### src/rtl/frame_sync_ctrl.sv
// Sync word hunt/verify/lock controller with flywheel framing.
// Gates payload bits and flags missed sync words once locked.
module frame_sync_ctrl #(
  parameter int PAT_W       = 4,
  parameter int PAYLOAD_LEN = 8,
  parameter int LOCK_CNT    = 2,
  parameter int LOSS_CNT    = 2
) (
  input  logic             clk,
  input  logic             reset,
  input  logic             en,
  input  logic [PAT_W-1:0] pattern,
  input  logic             bit_valid,
  input  logic             serial_in,
  output logic             locked,
  output logic             sync_pulse,
  output logic             sync_err,
  output logic             payload_valid,
  output logic             payload_bit,
  output logic [1:0]       state
);

  localparam int P  = PAYLOAD_LEN + PAT_W;
  localparam int BW = $clog2(P + 1);
  localparam int FW = $clog2(PAT_W + 1);
  localparam int HW = $clog2(LOCK_CNT + 1);
  localparam int MW = $clog2(LOSS_CNT + 1);

  localparam logic [BW-1:0] P_C    = BW'(P);
  localparam logic [BW-1:0] PL_C   = BW'(PAYLOAD_LEN);
  localparam logic [FW-1:0] FULL   = FW'(PAT_W);
  localparam logic [FW-1:0] FULL_1 = FW'(PAT_W - 1);
  localparam logic [HW-1:0] HMAX   = HW'(LOCK_CNT);
  localparam logic [HW-1:0] HLAST  = HW'(LOCK_CNT - 1);
  localparam logic [MW-1:0] MMAX   = MW'(LOSS_CNT);
  localparam logic [MW-1:0] MLAST  = MW'(LOSS_CNT - 1);

  typedef enum logic [1:0] {
    HUNT   = 2'b00,
    VERIFY = 2'b01,
    LOCKED = 2'b10
  } state_e;

  state_e           st_q, st_d;
  logic [PAT_W-1:0] sr_q, sr_d;
  logic [FW-1:0]    fill_q, fill_d;
  logic [BW-1:0]    cnt_q, cnt_d;
  logic [HW-1:0]    hit_q, hit_d;
  logic [MW-1:0]    miss_q, miss_d;
  logic             lock_q, lock_d;
  logic             sp_q, sp_d;
  logic             se_q, se_d;
  logic             pv_q, pv_d;
  logic             pb_q, pb_d;

  logic [PAT_W-1:0] sr_nxt;
  logic [BW-1:0]    cnt_nxt;
  logic             match;
  logic             at_end;

  always_comb begin
    sr_nxt  = {sr_q[PAT_W-2:0], serial_in};
    match   = (sr_nxt == pattern) && (fill_q >= FULL_1);
    cnt_nxt = cnt_q + BW'(1);
    at_end  = (cnt_nxt == P_C);

    st_d   = st_q;
    sr_d   = sr_q;
    fill_d = fill_q;
    cnt_d  = cnt_q;
    hit_d  = hit_q;
    miss_d = miss_q;
    sp_d   = 1'b0;
    se_d   = 1'b0;
    pv_d   = 1'b0;
    pb_d   = 1'b0;

    if (!en) begin
      st_d   = HUNT;
      sr_d   = '0;
      fill_d = '0;
      cnt_d  = '0;
      hit_d  = '0;
      miss_d = '0;
    end else if (bit_valid) begin
      sr_d = sr_nxt;
      if (fill_q != FULL) fill_d = fill_q + FW'(1);
      unique case (st_q)
        HUNT: begin
          if (match) begin
            st_d  = VERIFY;
            cnt_d = '0;
            hit_d = HW'(1);
          end
        end
        VERIFY: begin
          cnt_d = cnt_nxt;
          if (at_end) begin
            cnt_d = '0;
            if (match) begin
              if (hit_q != HMAX) hit_d = hit_q + HW'(1);
              if (hit_q >= HLAST) begin
                st_d   = LOCKED;
                miss_d = '0;
              end
            end else begin
              st_d  = HUNT;
              hit_d = '0;
            end
          end
        end
        LOCKED: begin
          cnt_d = cnt_nxt;
          if (cnt_nxt <= PL_C) begin
            pv_d = 1'b1;
            pb_d = serial_in;
          end
          // flywheel: frame boundary is kept even when sync is missed
          if (at_end) begin
            cnt_d = '0;
            if (match) begin
              sp_d   = 1'b1;
              miss_d = '0;
            end else begin
              se_d = 1'b1;
              if (miss_q != MMAX) miss_d = miss_q + MW'(1);
              if (miss_q >= MLAST) begin
                st_d  = HUNT;
                hit_d = '0;
              end
            end
          end
        end
        default: st_d = HUNT;
      endcase
    end

    lock_d = (st_d == LOCKED);
  end

  always_ff @(posedge clk or negedge reset) begin
    if (!reset) begin
      st_q   <= HUNT;
      sr_q   <= '0;
      fill_q <= '0;
      cnt_q  <= '0;
      hit_q  <= '0;
      miss_q <= '0;
      lock_q <= 1'b0;
      sp_q   <= 1'b0;
      se_q   <= 1'b0;
      pv_q   <= 1'b0;
      pb_q   <= 1'b0;
    end else begin
      st_q   <= st_d;
      sr_q   <= sr_d;
      fill_q <= fill_d;
      cnt_q  <= cnt_d;
      hit_q  <= hit_d;
      miss_q <= miss_d;
      lock_q <= lock_d;
      sp_q   <= sp_d;
      se_q   <= se_d;
      pv_q   <= pv_d;
      pb_q   <= pb_d;
    end
  end

  assign state         = st_q;
  assign locked        = lock_q;
  assign sync_pulse    = sp_q;
  assign sync_err      = se_q;
  assign payload_valid = pv_q;
  assign payload_bit   = pb_q;

endmodule

### config.mk
export PLATFORM = asap7
export DESIGN_NAME = frame_sync_ctrl
export DESIGN_NICKNAME = d
export VERILOG_FILES = /design/src/rtl/frame_sync_ctrl.sv
export SDC_FILE = /design/constraint.sdc
export NUM_CORES = 1
export LEC_CHECK = 0
export BUFFER_PORTS_ARGS = -buffer_cell BUFx3_ASAP7_75t_R
export CORE_ASPECT_RATIO = 1.75
export CORE_MARGIN = 1.5
export CORE_UTILIZATION = 58
export CORNER = BC
export DETAILED_ROUTE_END_ITERATION = 12
export PLACE_DENSITY = 0.8
export SYNTH_ARGS = -nofsm -noshare
export SYNTH_HDL_FRONTEND = slang
export SYNTH_SLANG_ARGS = --single-unit
### constraint.sdc
# times in ps, capacitances in fF
create_clock -name clk -period 263 [get_ports clk]
set_clock_uncertainty 10 [all_clocks]
set_input_delay 13.15 -clock clk [delete_from_list [all_inputs] [get_ports clk]]
set_output_delay 13.15 -clock clk [all_outputs]
set_load 10 [all_outputs]
-- After elaboration in Yosys (flattened, before gate mapping)
Cells that the tools add are included.
W data, S select, Z words.
- output and inout bits: 7
- bits of input ports: 9
- flip-flop bits (word level): 21
- muxes and demuxes: 57
- order comparisons: 4
- reductions and logical operators: 7
- add/sub/neg operators: 4
- equal/unequal tests: 22
- operators with widths (cell ; count):
    $mux W2 ; 26
    $ne A3 B3 Y1 const B ; 8
    $mux W1 ; 18
    $mux W4 ; 4
    $mux W3 ; 5
    $pmux W2 S3 ; 2
    $ne A4 B4 Y1 const B ; 2
    $pmux W4 S2 ; 1
    $reduce_and A8 Y1 ; 1
    $reduce_and A7 Y1 ; 1
    $add A2 B1 Y2 const B ; 2
    $add A4 B1 Y4 const B ; 1
    $eq A2 B2 Y1 const B ; 2
    $eq A4 B4 Y1 ; 1
    $eq A4 B4 Y1 const B ; 1
    $ge A2 B1 Y1 const B ; 2
    $le A4 B4 Y1 const B ; 1
    $ne A2 B1 Y1 const B ; 2
    $ne A2 B2 Y1 const B ; 2
    $ne A4 B1 Y1 const B ; 1
    $pmux W2 S2 ; 1
    $add A3 B1 Y3 const B ; 1
    $ge A3 B2 Y1 const B ; 1
    $ne A3 B1 Y1 const B ; 1
    other kinds (7) ; 7

-- Depth between registers and ports, before layout
Gate-level depths: netlist of run 1.
- depth in word-level cells: 8
- gate-level depth with buffers: 7
- depth with buffers taken out: 6

-- Worst setup path before layout of run 1
OpenSTA, ideal clock, no wires.
- path kind: reg-to-reg
- from: reg st_q[0], in the netlist state[0]
- to: reg hit_q[1]
- setup slack: 55.1 ps
- data arrival time: 183.2 ps
- clock period less this slack: 207.9 ps
- library setup time: 14.7 ps
- stages on the path, launching flop included: 8
- data required time: 238.3 ps
- path buffers: 1
- path through: DFFASRHQNx1 BUFx6f INVx2 AND3x1 AND5x1 OR4x1 AND2x2 OR3x1
- longest elaborated chain between the ends: 4
- elaborated cells between the ends (all ways): 14
- those cells by class: eq/ne (9); mux (3); reduce/logical (2)
- RTL lines (item ; RTL line ; text):
    start, declared ; 44 ; state_e st_q, st_d;
    start signal, assigned ; 155 ; st_q <= st_d;
    $eq A2 B2 Y1 (tied with other cells) ; 88 ; unique case (st_q)
    $pmux W2 S3 ; 88 ;
    $mux W2 ; 85 ; end else if (bit_valid) begin
    $mux W2 ; 78 ; if (!en) begin
    end signal, assigned ; 159 ; hit_q <= hit_d;
    end, declared ; 48 ; logic [HW-1:0] hit_q, hit_d;
Parallel ways exist; a longest one is shown, timed or not. The select of a mux whose other input is x is not followed.
A chain may end at the register's enable or synchronous reset.

-- Worst setup path in the final report of run 1
- from: reg st_q[1], in the netlist state[1]
- to: reg cnt_q[2]
- longest elaborated chain between the ends: 5
- elaborated cells between the ends (all ways): 10
- those cells by class: eq/ne (4); mux (3); reduce/logical (3)
- RTL lines (item ; RTL line ; text):
    $eq A2 B2 Y1 / $eq A2 B1 Y1 (equally long branches) ; 88 ;
    $reduce_or A2 Y1 (no line) ; n/a ;
    $pmux W4 S2 ; 88 ;
    $mux W4 ; 85 ;
    $mux W4 ; 78 ;
    end signal, assigned ; 158 ; cnt_q <= cnt_d;
    end, declared ; 47 ; logic [BW-1:0] cnt_q, cnt_d;
Parallel ways exist; a longest one is shown, timed or not. The select of a mux whose other input is x is not followed.

==> impl_metrics.csv, run 1 <==
group,metric,value,unit
placed_design,placed_cells_incl_taps,223,
power,power.share.clock,0.418,
synth,synth_cells,141,
finish,diodes,0,
route,wire_per_inst,1.500,µm
power,swShare,0.3194,
placed_design,pre_cts_slack,42.78,ps
route,drt.antenna.violating_nets,0,
worst_setup_path,slowest_delay,75,ps
sta,rsz0062_at_grt,"no",
sta,slew_viol_final,0,
cts,clk_pin_slew,27,ps
worst_setup_path,endpoint,"cnt_q[2]",
synth,synth_area,19.26,µm²
worst_setup_path,critical_path_class,"flop to flop",
sta,setup_viol,0,
floorplanning,die_x,7.356,µm
worst_setup_path,cp_max_fo,10,
sta,whs,2.535,ps
sta,max_freq,4450,MHz
finish,fill_cells,167,
min_path,hold_path_class,"input port to flop",
sta,fin_crit_sh,0.8545,
floorplanning,initial_utilization,0.6116,
synth,synth_area_leaders,"DFFASRHQNx1 (41%), AND2x2 (4.5%), AND3x1 (4.5%)",
sta,final-hold-violation-count,0,
worst_setup_path,worstSetupStartpointType,"flop",
floorplanning,die_h,10.62,µm
power,vdd_drop_max,3609,µV
power,switchingPower,0.06101,mW
finish,final_util,0.7431,
route,drc_errors,0,
finish,final_cells,236,
power,p_comb_frac,0.181,
worst_setup_path,rr_worst_depth,6,
floorplanning,io_pins,16,
placed_design,post-dp-hpwl,283.3,µm
placed_design,placed_cell_area,22.29,µm²
power,p_seq_frac,0.401,
synth,yosysTopAreaCellShare,0.4133,
run_status,status,"finished clean",
worst_setup_path,r2r_start,"state[1]",
sta,tightest_slew,75.36,ps
global_routing,grt_pass1_vias,1409,
cts,hold_buffers,9,
synth,ys_types,31,
global_routing,grt_usage,0.05839,
route,first_pass_iters,2,
worst_setup_path,end_kind,"flop",
power,p_leak,11.65,nW
global_routing,grt_pass1_wl,591,µm
route,dr_total_vias,1417,
finish,fin_area,23.40,µm²
power,p_total,0.1910,mW
finish,drive_gt1_frac,0.3297,
worst_setup_path,arrival,237,ps
finish,areaGrowthSynthToFinish,21.50,%
worst_setup_path,cp.required,276,ps
global_routing,grt-ovfl-total,0,
worst_setup_path,crit_chain,"NAND2x2, AND3x1, AND2x2, NAND2x1, OR4x1, OAI21x1",
sta,tns,0,ps
synth,synth_seq_cells,21,
cts,h-tree-depth,1,
route,wirelength,354,µm
power,p_int,0.1300,mW
route,vias_per_cell,6.004,
cts,cts_tree,"done",
synth,yosysWarnings,1,
route,first_iter_violations,45,
worst_setup_path,regToRegEndpoint,"cnt_q[2]",
finish,regArea,7.961,µm²
cts,cts_setup_buffers,0,
worst_setup_path,rrSetupSlack,38,ps
cts,cts_inserted_buffers,3,
cts,post_cts_resized,0,
power,power.density,8162,nW/µm²
placed_design,gp_congestion,0.5574,
sta,fin_crit,224.7,ps
sta,relSlewSlack,0.7645,
floorplanning,die_area,78.14,µm²
worst_setup_path,cp_slowest_cell,"DFFASRHQNx1",
synth,ys_seq_area_frac,0.4133,
finish,final_cell_mix,"DFFASRHQNx1 (21), TIEHIx1 (21), INVx1 (19), BUFx3 (15), BUFx2 (12)",
cts,cts_sinks,21,
cts,clk_latency,35,ps
worst_setup_path,startpoint,"state[1]",
cts,cts_root_buf,"BUFx2",
sta,setup_ws,38.26,ps
floorplanning,fp-row-count,27,
cts,cts.path.max_buffers,2,
synth,netlist.top_cell.by_area,"DFFASRHQNx1",
job,drv_cap,0,
synth,synth_area_per_cell,0.1366,µm²
global_routing,grt_max_degree,22,
placed_design,port_buffers,15,
finish,multi_input_area,9.579,µm²
finish,nets,192,
floorplanning,placeableCoreArea,31.49,µm²
## synthesized netlist by cell type
master,count
OR2x2,2
XNOR2x1,1
OR4x1,3
INVx1,19
AO32x1,1
BUFx6f,3
NOR3x1,1
XOR2x2,1
AO221x1,1
OR3x1,3
XNOR2x2,1
NOR2x1,5
AOI221x1,1
AO21x2,1
XOR2x1,2
OA211x2,7
OA21x2,6
AND3x1,10
BUFx2,4
AND5x1,2
AO31x2,1
AND4x1,7
AO22x1,1
TIEHIx1,1
OAI21x1,6
DFFASRHQNx1,21
AND2x2,10
NAND2x1,9
NAND2x2,1
AO21x1,8
INVx2,2
## cell families (layout without fill, tap and decap cells)
family	Yosys count	count (layout)	share of synthesized area
compound gates	33	33	0.1953
simple gates	53	53	0.2581
buf+inv	28	49	0.08706
other cells	1	21	0.002271
xor+xnor	5	5	0.04391
flops	21	21	0.4133
## worst max-delay path: cells and delay by family (launching register included)
kind            cells  cell delay (ps)
simple gates        5              119
flops               1               75
compound gates      1                7
## sequential cells by signal (all words and copies together), names as in the netlist, 2 cells and up
name    count
state       2
miss_q      2
hit_q       2
fill_q      3
cnt_q       4
sr_q        3
## power by group through the flow
| stage | sequential, mW | clock [mW] | combinational [mW] |
|---|---|---|---|
| floorplan | 0.0784 | 0 | 0.0251 |
| global placement | 0.0788 | 0 | 0.0311 |
| detailed placement | 0.0789 | 0 | 0.0315 |
| CTS | 0.0766 | 0.0797 | 0.0345 |
| global route | 0.0769 | 0.0836 | 0.0364 |
| finish | 0.0766 | 0.0798 | 0.0346 |
## cell type report
| type | count | share of cell area |
|---|---|---|
| Clock buffer | 4 | 0.01931 |
| Inverter | 21 | 0.04050 |
| Multi-Input combinational cell | 91 | 0.4093 |
| Sequential cell | 21 | 0.3402 |
| Tap cell | 54 | 0.06729 |
| Tie cell | 21 | 0.03925 |
| Timing Repair Buffer | 24 | 0.08411 |
## how the worst min path moves through the flow
| stage | start | endpoint | slack (ps) | cells after the start |
|---|---|---|---|---|
| after floorplan | reset | cnt_q[0] | -14 | 0 |
| after global placement | reset | sync_err | 7 | 1 |
| after detailed placement | reset | payload_bit | 7 | 1 |
| after CTS | bit_valid | sync_pulse | 0.9 | 3 |
| after global routing | bit_valid | sync_pulse | 2 | 3 |
| final | bit_valid | sync_pulse | 3 | 3 |
## per-layer routing
metal | share of wire | routed length (µm) | GRT usage
M4 | 0.076 | 27 | 0.01112
M2 | 0.30 | 107 | 0.1052
M3 | 0.58 | 206 | 0.1400
M6 | 0 | 0 | 0
M5 | 0.031 | 11 | 0.02071
M7 | 0 | 0 | 0
Note: power is estimated with default switching activity, not from simulation.
==> run 2: changes to the inputs <==
--- a/config.mk
+++ b/config.mk
@@ -8,10 +8,11 @@
 export BUFFER_PORTS_ARGS = -buffer_cell BUFx3_ASAP7_75t_R
 export CORE_ASPECT_RATIO = 1.75
 export CORE_MARGIN = 1.5
-export CORE_UTILIZATION = 58
+export CORE_UTILIZATION = 52
 export CORNER = BC
 export DETAILED_ROUTE_END_ITERATION = 12
-export PLACE_DENSITY = 0.8
+export PLACE_DENSITY = 0.76
+export SLEW_MARGIN = 40
 export SYNTH_ARGS = -nofsm -noshare
 export SYNTH_HDL_FRONTEND = slang
 export SYNTH_SLANG_ARGS = --single-unit
==> constraint.sdc (replaced) <==
# times in ps, capacitances in fF
create_clock -name clk -period 180 [get_ports clk]
set_clock_uncertainty 10 [all_clocks]
set_input_delay 9 -clock clk [delete_from_list [all_inputs] [get_ports clk]]
set_output_delay 9 -clock clk [all_outputs]
set_load 10 [all_outputs]
==> run 2 against run 1 <==
The flow now finishes with violations (negative setup slack). Sequential power up 42%. Hold slack worse by 2.5 ps. Combinational power up 88%. Sequential share of layout area down 5.2 points. Largest cell class unchanged. Via count up 12%. Highest routed layer unchanged.
==> impl_metrics.csv, run 2 (synthesis results as in run 1) <==
group,metric,value,unit
placed_design,post-dp-hpwl,320,µm
route,wire_per_inst,1.540,µm
cts,cts_root_buf,"BUFx2",
global_routing,grt_usage,0.06447,
route,vias_per_cell,5.691,
cts,clk_pin_slew,26,ps
cts,clk_latency,35,ps
finish,drive_gt1_frac,0.4864,
finish,final_cells,278,
cts,cts.path.max_buffers,2,
route,dr_total_vias,1582,
finish,nets,230,
power,swShare,0.3530,
power,vdd_drop_max,4318,µV
worst_setup_path,end_kind,"flop",
sta,tns,-100.9,ps
sta,relSlewSlack,0.7748,
cts,h-tree-depth,1,
run_status,violations,"negative setup slack",
route,first_pass_iters,4,
floorplanning,fp-row-count,29,
cts,cts_tree,"done",
power,p_comb_frac,0.252,
power,power.share.clock,0.324,
route,drc_errors,0,
finish,fin_area,27.60,µm²
sta,final-hold-violation-count,0,
route,first_iter_violations,39,
job,drv_cap,0,
finish,largest_reg_flops,4,
global_routing,grt_max_degree,22,
floorplanning,die_h,11.05,µm
sta,tightest_slew,72.08,ps
global_routing,grt_pass1_vias,1576,
run_status,status,"complete, but fails checks",
worst_setup_path,cp_max_fo,8,
finish,largest-register,"cnt_q",
worst_setup_path,cp.required,202,ps
power,p_int,0.1670,mW
floorplanning,initial_utilization,0.5423,
worst_setup_path,rr_worst_depth,6,
finish,regArea,7.961,µm²
cts,cts_inserted_buffers,3,
sta,slew_viol_final,0,
sta,fin_crit,202.3,ps
cts,cts_sinks,21,
floorplanning,die_area,83.98,µm²
floorplanning,io_pins,16,
floorplanning,die_x,7.600,µm
power,p_leak,17.13,nW
global_routing,grt-ovfl-total,0,
finish,final_cell_mix,"BUFx3 (50), DFFASRHQNx1 (21), TIEHIx1 (21), INVx1 (19), BUFx2 (14)",
finish,fill_cells,181,
finish,final_util,0.7771,
worst_setup_path,cp_slowest_cell,"DFFASRHQNx1",
finish,final_common_cell,"BUFx3",
worst_setup_path,startpoint,"sr_q[0]",
sta,setup_viol,8,
worst_setup_path,rrSetupSlack,-22,ps
route,wirelength,428,µm
route,drt.antenna.violating_nets,0,
power,p_seq_frac,0.424,
placed_design,placed_cell_area,25.68,µm²
placed_design,gp_congestion,0.5376,
worst_setup_path,arrival,224,ps
power,switchingPower,0.09114,mW
sta,fin_crit_sh,1.124,
finish,multi_input_area,10.38,µm²
power,power.density,9355,nW/µm²
finish,largestRegisters,"cnt_q x4, fill_q x3, sr_q x3",
finish,diodes,0,
placed_design,port_buffers,15,
worst_setup_path,r2r_start,"sr_q[0]",
finish,areaGrowthSynthToFinish,43.30,%
worst_setup_path,crit_chain,"XOR2x1, AND3x4, AND5x2, OR4x1, AND2x2, OR3x1",
min_path,hold_path_class,"input port to asynchronous set/reset pin",
floorplanning,placeableCoreArea,35.52,µm²
worst_setup_path,endpoint,"hit_q[1]",
sta,rsz0062_at_grt,"yes",
global_routing,grt_pass1_wl,709,µm
sta,max_freq,4943,MHz
placed_design,placed_cells_incl_taps,260,
worst_setup_path,critical_path_class,"flop to flop",
worst_setup_path,worstSetupStartpointType,"flop",
sta,setup_ws,-22.30,ps
worst_setup_path,regToRegEndpoint,"hit_q[1]",
worst_setup_path,slowest_delay,51,ps
==> run 2: changes by cell type in the layout (fill, tap and decap cells not counted), sizes merged <==
cell	previous run	this run
BUF	28	66
==> run 2: through the flow <==
step | power [mW] | hold WS, ps | worst slack [ps]
global route | 0.2665 | 0.2417 | -25.12
floorplan | 0.1522 | -17.90 | -20.11
finish | 0.2582 | 0.02946 | -22.30
global placement | 0.1694 | 2.809 | -22.57
detailed placement | 0.1703 | 3.012 | -27.31
CTS | 0.2578 | 1.238 | -20.53
==> run 2: metal layers <==
metal  GRT usage  share of wire  wire length (µm)
M2        0.1155           0.29               126
M4       0.01417          0.089                38
M6             0              0                 0
M5       0.01162          0.014                 6
M7             0              0                 0
M3        0.1637           0.60               257
==> run 2: worst min path at each step <==
stage                          from     endpoint  slack [ps]  cells past startpoint
after floorplan               reset     cnt_q[0]         -18                      0
after global placement        reset       locked           3                      1
after detailed placement      reset       locked           3                      1
after CTS                 serial_in  payload_bit           1                      4
after global routing      serial_in  payload_bit         0.2                      4
final                         reset       locked        0.03                      4
==> run 2: worst max-delay path: cells and delay by family (launching register included) <==
family	cells	cell delay (ps)
xor gates and xnor gates	1	23
DFF	1	51
and+or+nand+nor	5	114
==> run 2: area by class of cell <==
class,count,area share
clock buffer,4,0.01057
inverter,21,0.03487
multi-input combinational,91,0.3761
sequential,21,0.2884
tap,58,0.06128
tie,21,0.03328
timing repair buffer,62,0.1955
==> run 2: power groups by stage <==
stage	Clock, mW	Combinational [mW]	Sequential [mW]
floorplan	0	0.0374	0.115
global placement	0	0.0568	0.113
detailed placement	0	0.0575	0.113
CTS	0.0839	0.0644	0.109
global route	0.0892	0.0677	0.110
finish	0.0837	0.0651	0.109
==> run 2: what timing repair did <==
action / in CTS / in global routing
hold buffers: 10 / 0
setup endpoints to repair: 10 / 10
hold endpoints to repair: 38 / 0
setup buffers: 3 / 2
pin swaps: 4 / 12
resized for setup: 5 / 3
==> run 3: changes to the inputs <==
--- a/config.mk
+++ b/config.mk
@@ -12,6 +12,7 @@
 export CORNER = BC
 export DETAILED_ROUTE_END_ITERATION = 12
 export PLACE_DENSITY = 0.76
+export SKIP_LAST_GASP = 1
 export SLEW_MARGIN = 40
 export SYNTH_ARGS = -nofsm -noshare
 export SYNTH_HDL_FRONTEND = slang
==> run 3 against run 2 <==
The flow still finishes with violations (negative setup slack). Clock power barely moved. Flip-flop and latch count did not move. Routed wire length rose by 0.47%. Die area did not move. Utilization did not move. Setup slack got worse by 0.19 ps. Global-route usage did not move. Via count rose by 1.2%. Cell count did not move. Critical endpoint unchanged. Largest cell class unchanged.
==> impl_metrics.csv, run 3 (synthesis results as in run 1) <==
group,metric,value,unit
run_status,status,"complete, but fails checks",
run_status,violations,"negative setup slack",
sta,rsz0062_at_grt,"yes",
cts,cts_inserted_buffers,3,
route,drt.antenna.violating_nets,0,
sta,tns,-103.8,ps
floorplanning,die_h,11.05,µm
floorplanning,die_area,83.98,µm²
sta,setup_viol,8,
route,vias_per_cell,5.759,
floorplanning,io_pins,16,
worst_setup_path,critPathTopFamily,"simple AND/OR/NAND/NOR gates",
cts,cts_sinks,21,
route,wire_per_inst,1.547,µm
sta,fin_crit_sh,1.125,
route,drt-m2-wl,128,µm
sta,final-hold-violation-count,0,
power,power.density,9361,nW/µm²
worst_setup_path,crit_chain,"XOR2x1, AND3x4, AND5x2, OR4x1, AND2x2, OR3x1",
route,first_pass_iters,2,
sta,whs,0.4582,ps
route,first_iter_violations,41,
cts,cts_tree,"done",
sta,tightest_slew,71.05,ps
finish,largest_reg_flops,4,
cts,cts_root_buf,"BUFx2",
finish,nets,230,
worst_setup_path,crit_cells,6,
power,vdd_drop_max,4307,µV
worst_setup_path,startpoint,"sr_q[0]",
sta,relSlewSlack,0.7780,
worst_setup_path,worstSetupStartpointType,"flop",
worst_setup_path,critical_path_class,"flop to flop",
placed_design,placed_cell_area,25.68,µm²
route,drc_errors,0,
sta,setup_ws,-22.49,ps
sta,slew_viol_final,0,
worst_setup_path,r2r_start,"sr_q[0]",
route,wirelength,430,µm
worst_setup_path,arrival,224,ps
global_routing,grt_max_degree,22,
worst_setup_path,end_kind,"flop",
finish,final_cell_mix,"BUFx3 (50), DFFASRHQNx1 (21), TIEHIx1 (21), INVx1 (19), BUFx2 (14)",
worst_setup_path,cp_max_fo,8,
sta,max_freq,4939,MHz
cts,h-tree-depth,1,
finish,fin_area,27.60,µm²
cts,clk_latency,35,ps
worst_setup_path,cp.required,202,ps
cts,cts.path.max_buffers,2,
floorplanning,die_x,7.600,µm
floorplanning,fp-row-count,29,
finish,drive_gt1_frac,0.4864,
sta,fin_crit,202.5,ps
job,drv_cap,0,
worst_setup_path,slowest_delay,51,ps
finish,diodes,0,
placed_design,post-dp-hpwl,320,µm
worst_setup_path,cp_slowest_cell,"DFFASRHQNx1",
finish,largest-register,"cnt_q",
global_routing,grt-ovfl-total,0,
global_routing,grt_pass1_vias,1576,
power,p_leak,17.13,nW
global_routing,grt_pass1_wl,709,µm
placed_design,port_buffers,15,
floorplanning,initial_utilization,0.5423,
worst_setup_path,rrSetupSlack,-22,ps
worst_setup_path,cp.buffers_inverters,0,
finish,final_common_cell,"BUFx3",
cts,clk_pin_slew,26,ps
worst_setup_path,rr_worst_depth,6,
placed_design,gp_congestion,0.5376,
route,wl_m3,256,µm
route,wl_m4,39,µm
floorplanning,placeableCoreArea,35.52,µm²
route,dr_total_vias,1601,
finish,largestRegisters,"cnt_q x4, fill_q x3, sr_q x3",
finish,final_util,0.7771,
finish,areaGrowthSynthToFinish,43.30,%
global_routing,grt_usage,0.06447,
min_path,hold_path_class,"input port to asynchronous set/reset pin",
-- run 3: per-layer routing --
metal | vias to the layer above | share of wire | track usage
M7 | - | 0 | 0
M6 | 0 | 0 | 0
M5 | 0 | 0.016 | 0.01162
M4 | 9 | 0.091 | 0.01417
M3 | 115 | 0.60 | 0.1637
M2 | 863 | 0.30 | 0.1155
M1 | 614 | - | -
-- run 3: path summary, 6_finish.rpt --
kind                                    end
worst max register to register     hit_q[1]
min in group clk                payload_bit
worst max-delay path               hit_q[1]
worst min-delay path                 locked
worst min register to register     cnt_q[2]
max in group asynchronous          hit_q[1]
-- run 3: power breakdown --
part | total, mW | internal [mW] | switching [mW]
sequential | 0.109 | 0.106 | 0.00293
combinational | 0.0653 | 0.0307 | 0.0346
clock | 0.0836 | 0.0298 | 0.0538
total | 0.258 | 0.167 | 0.0913
-- run 3: final cells by class --
cell class                      count  area [µm²]
Clock buffer                        4      0.2916
Timing Repair Buffer               62       5.395
Tie cell                           21      0.9185
Fill cell                         181       7.917
Multi-Input combinational cell     91       10.38
Inverter                           21      0.9623
Tap cell                           58       1.691
Sequential cell                    21       7.961
-- run 3: worst min-delay path: cells and delay by family --
kind / cells / cell delay, ps
buffers and inverters: 4 / 64
-- run 3: stage by stage --
| step | total power, mW | setup WS (ps) | cells |
|---|---|---|---|
| 2_1_floorplan | 0.1522 | -20.11 | 161 |
| 3_3_place_gp | 0.1694 | -22.57 | 260 |
| 3_5_place_dp | 0.1703 | -27.31 | 260 |
| 4_1_cts | 0.2578 | -20.53 | 277 |
| 5_1_grt | 0.2665 | -25.12 | 278 |
| 6_report | 0.2584 | -22.49 | 278 |
-- run 3: timing repair --
item	in CTS	in global routing
endpoints found under the hold margin	38	0
pin swaps	4	11
hold buffers	10	0
setup endpoints to repair	10	10
resized for setup	5	3
setup buffers	3	2
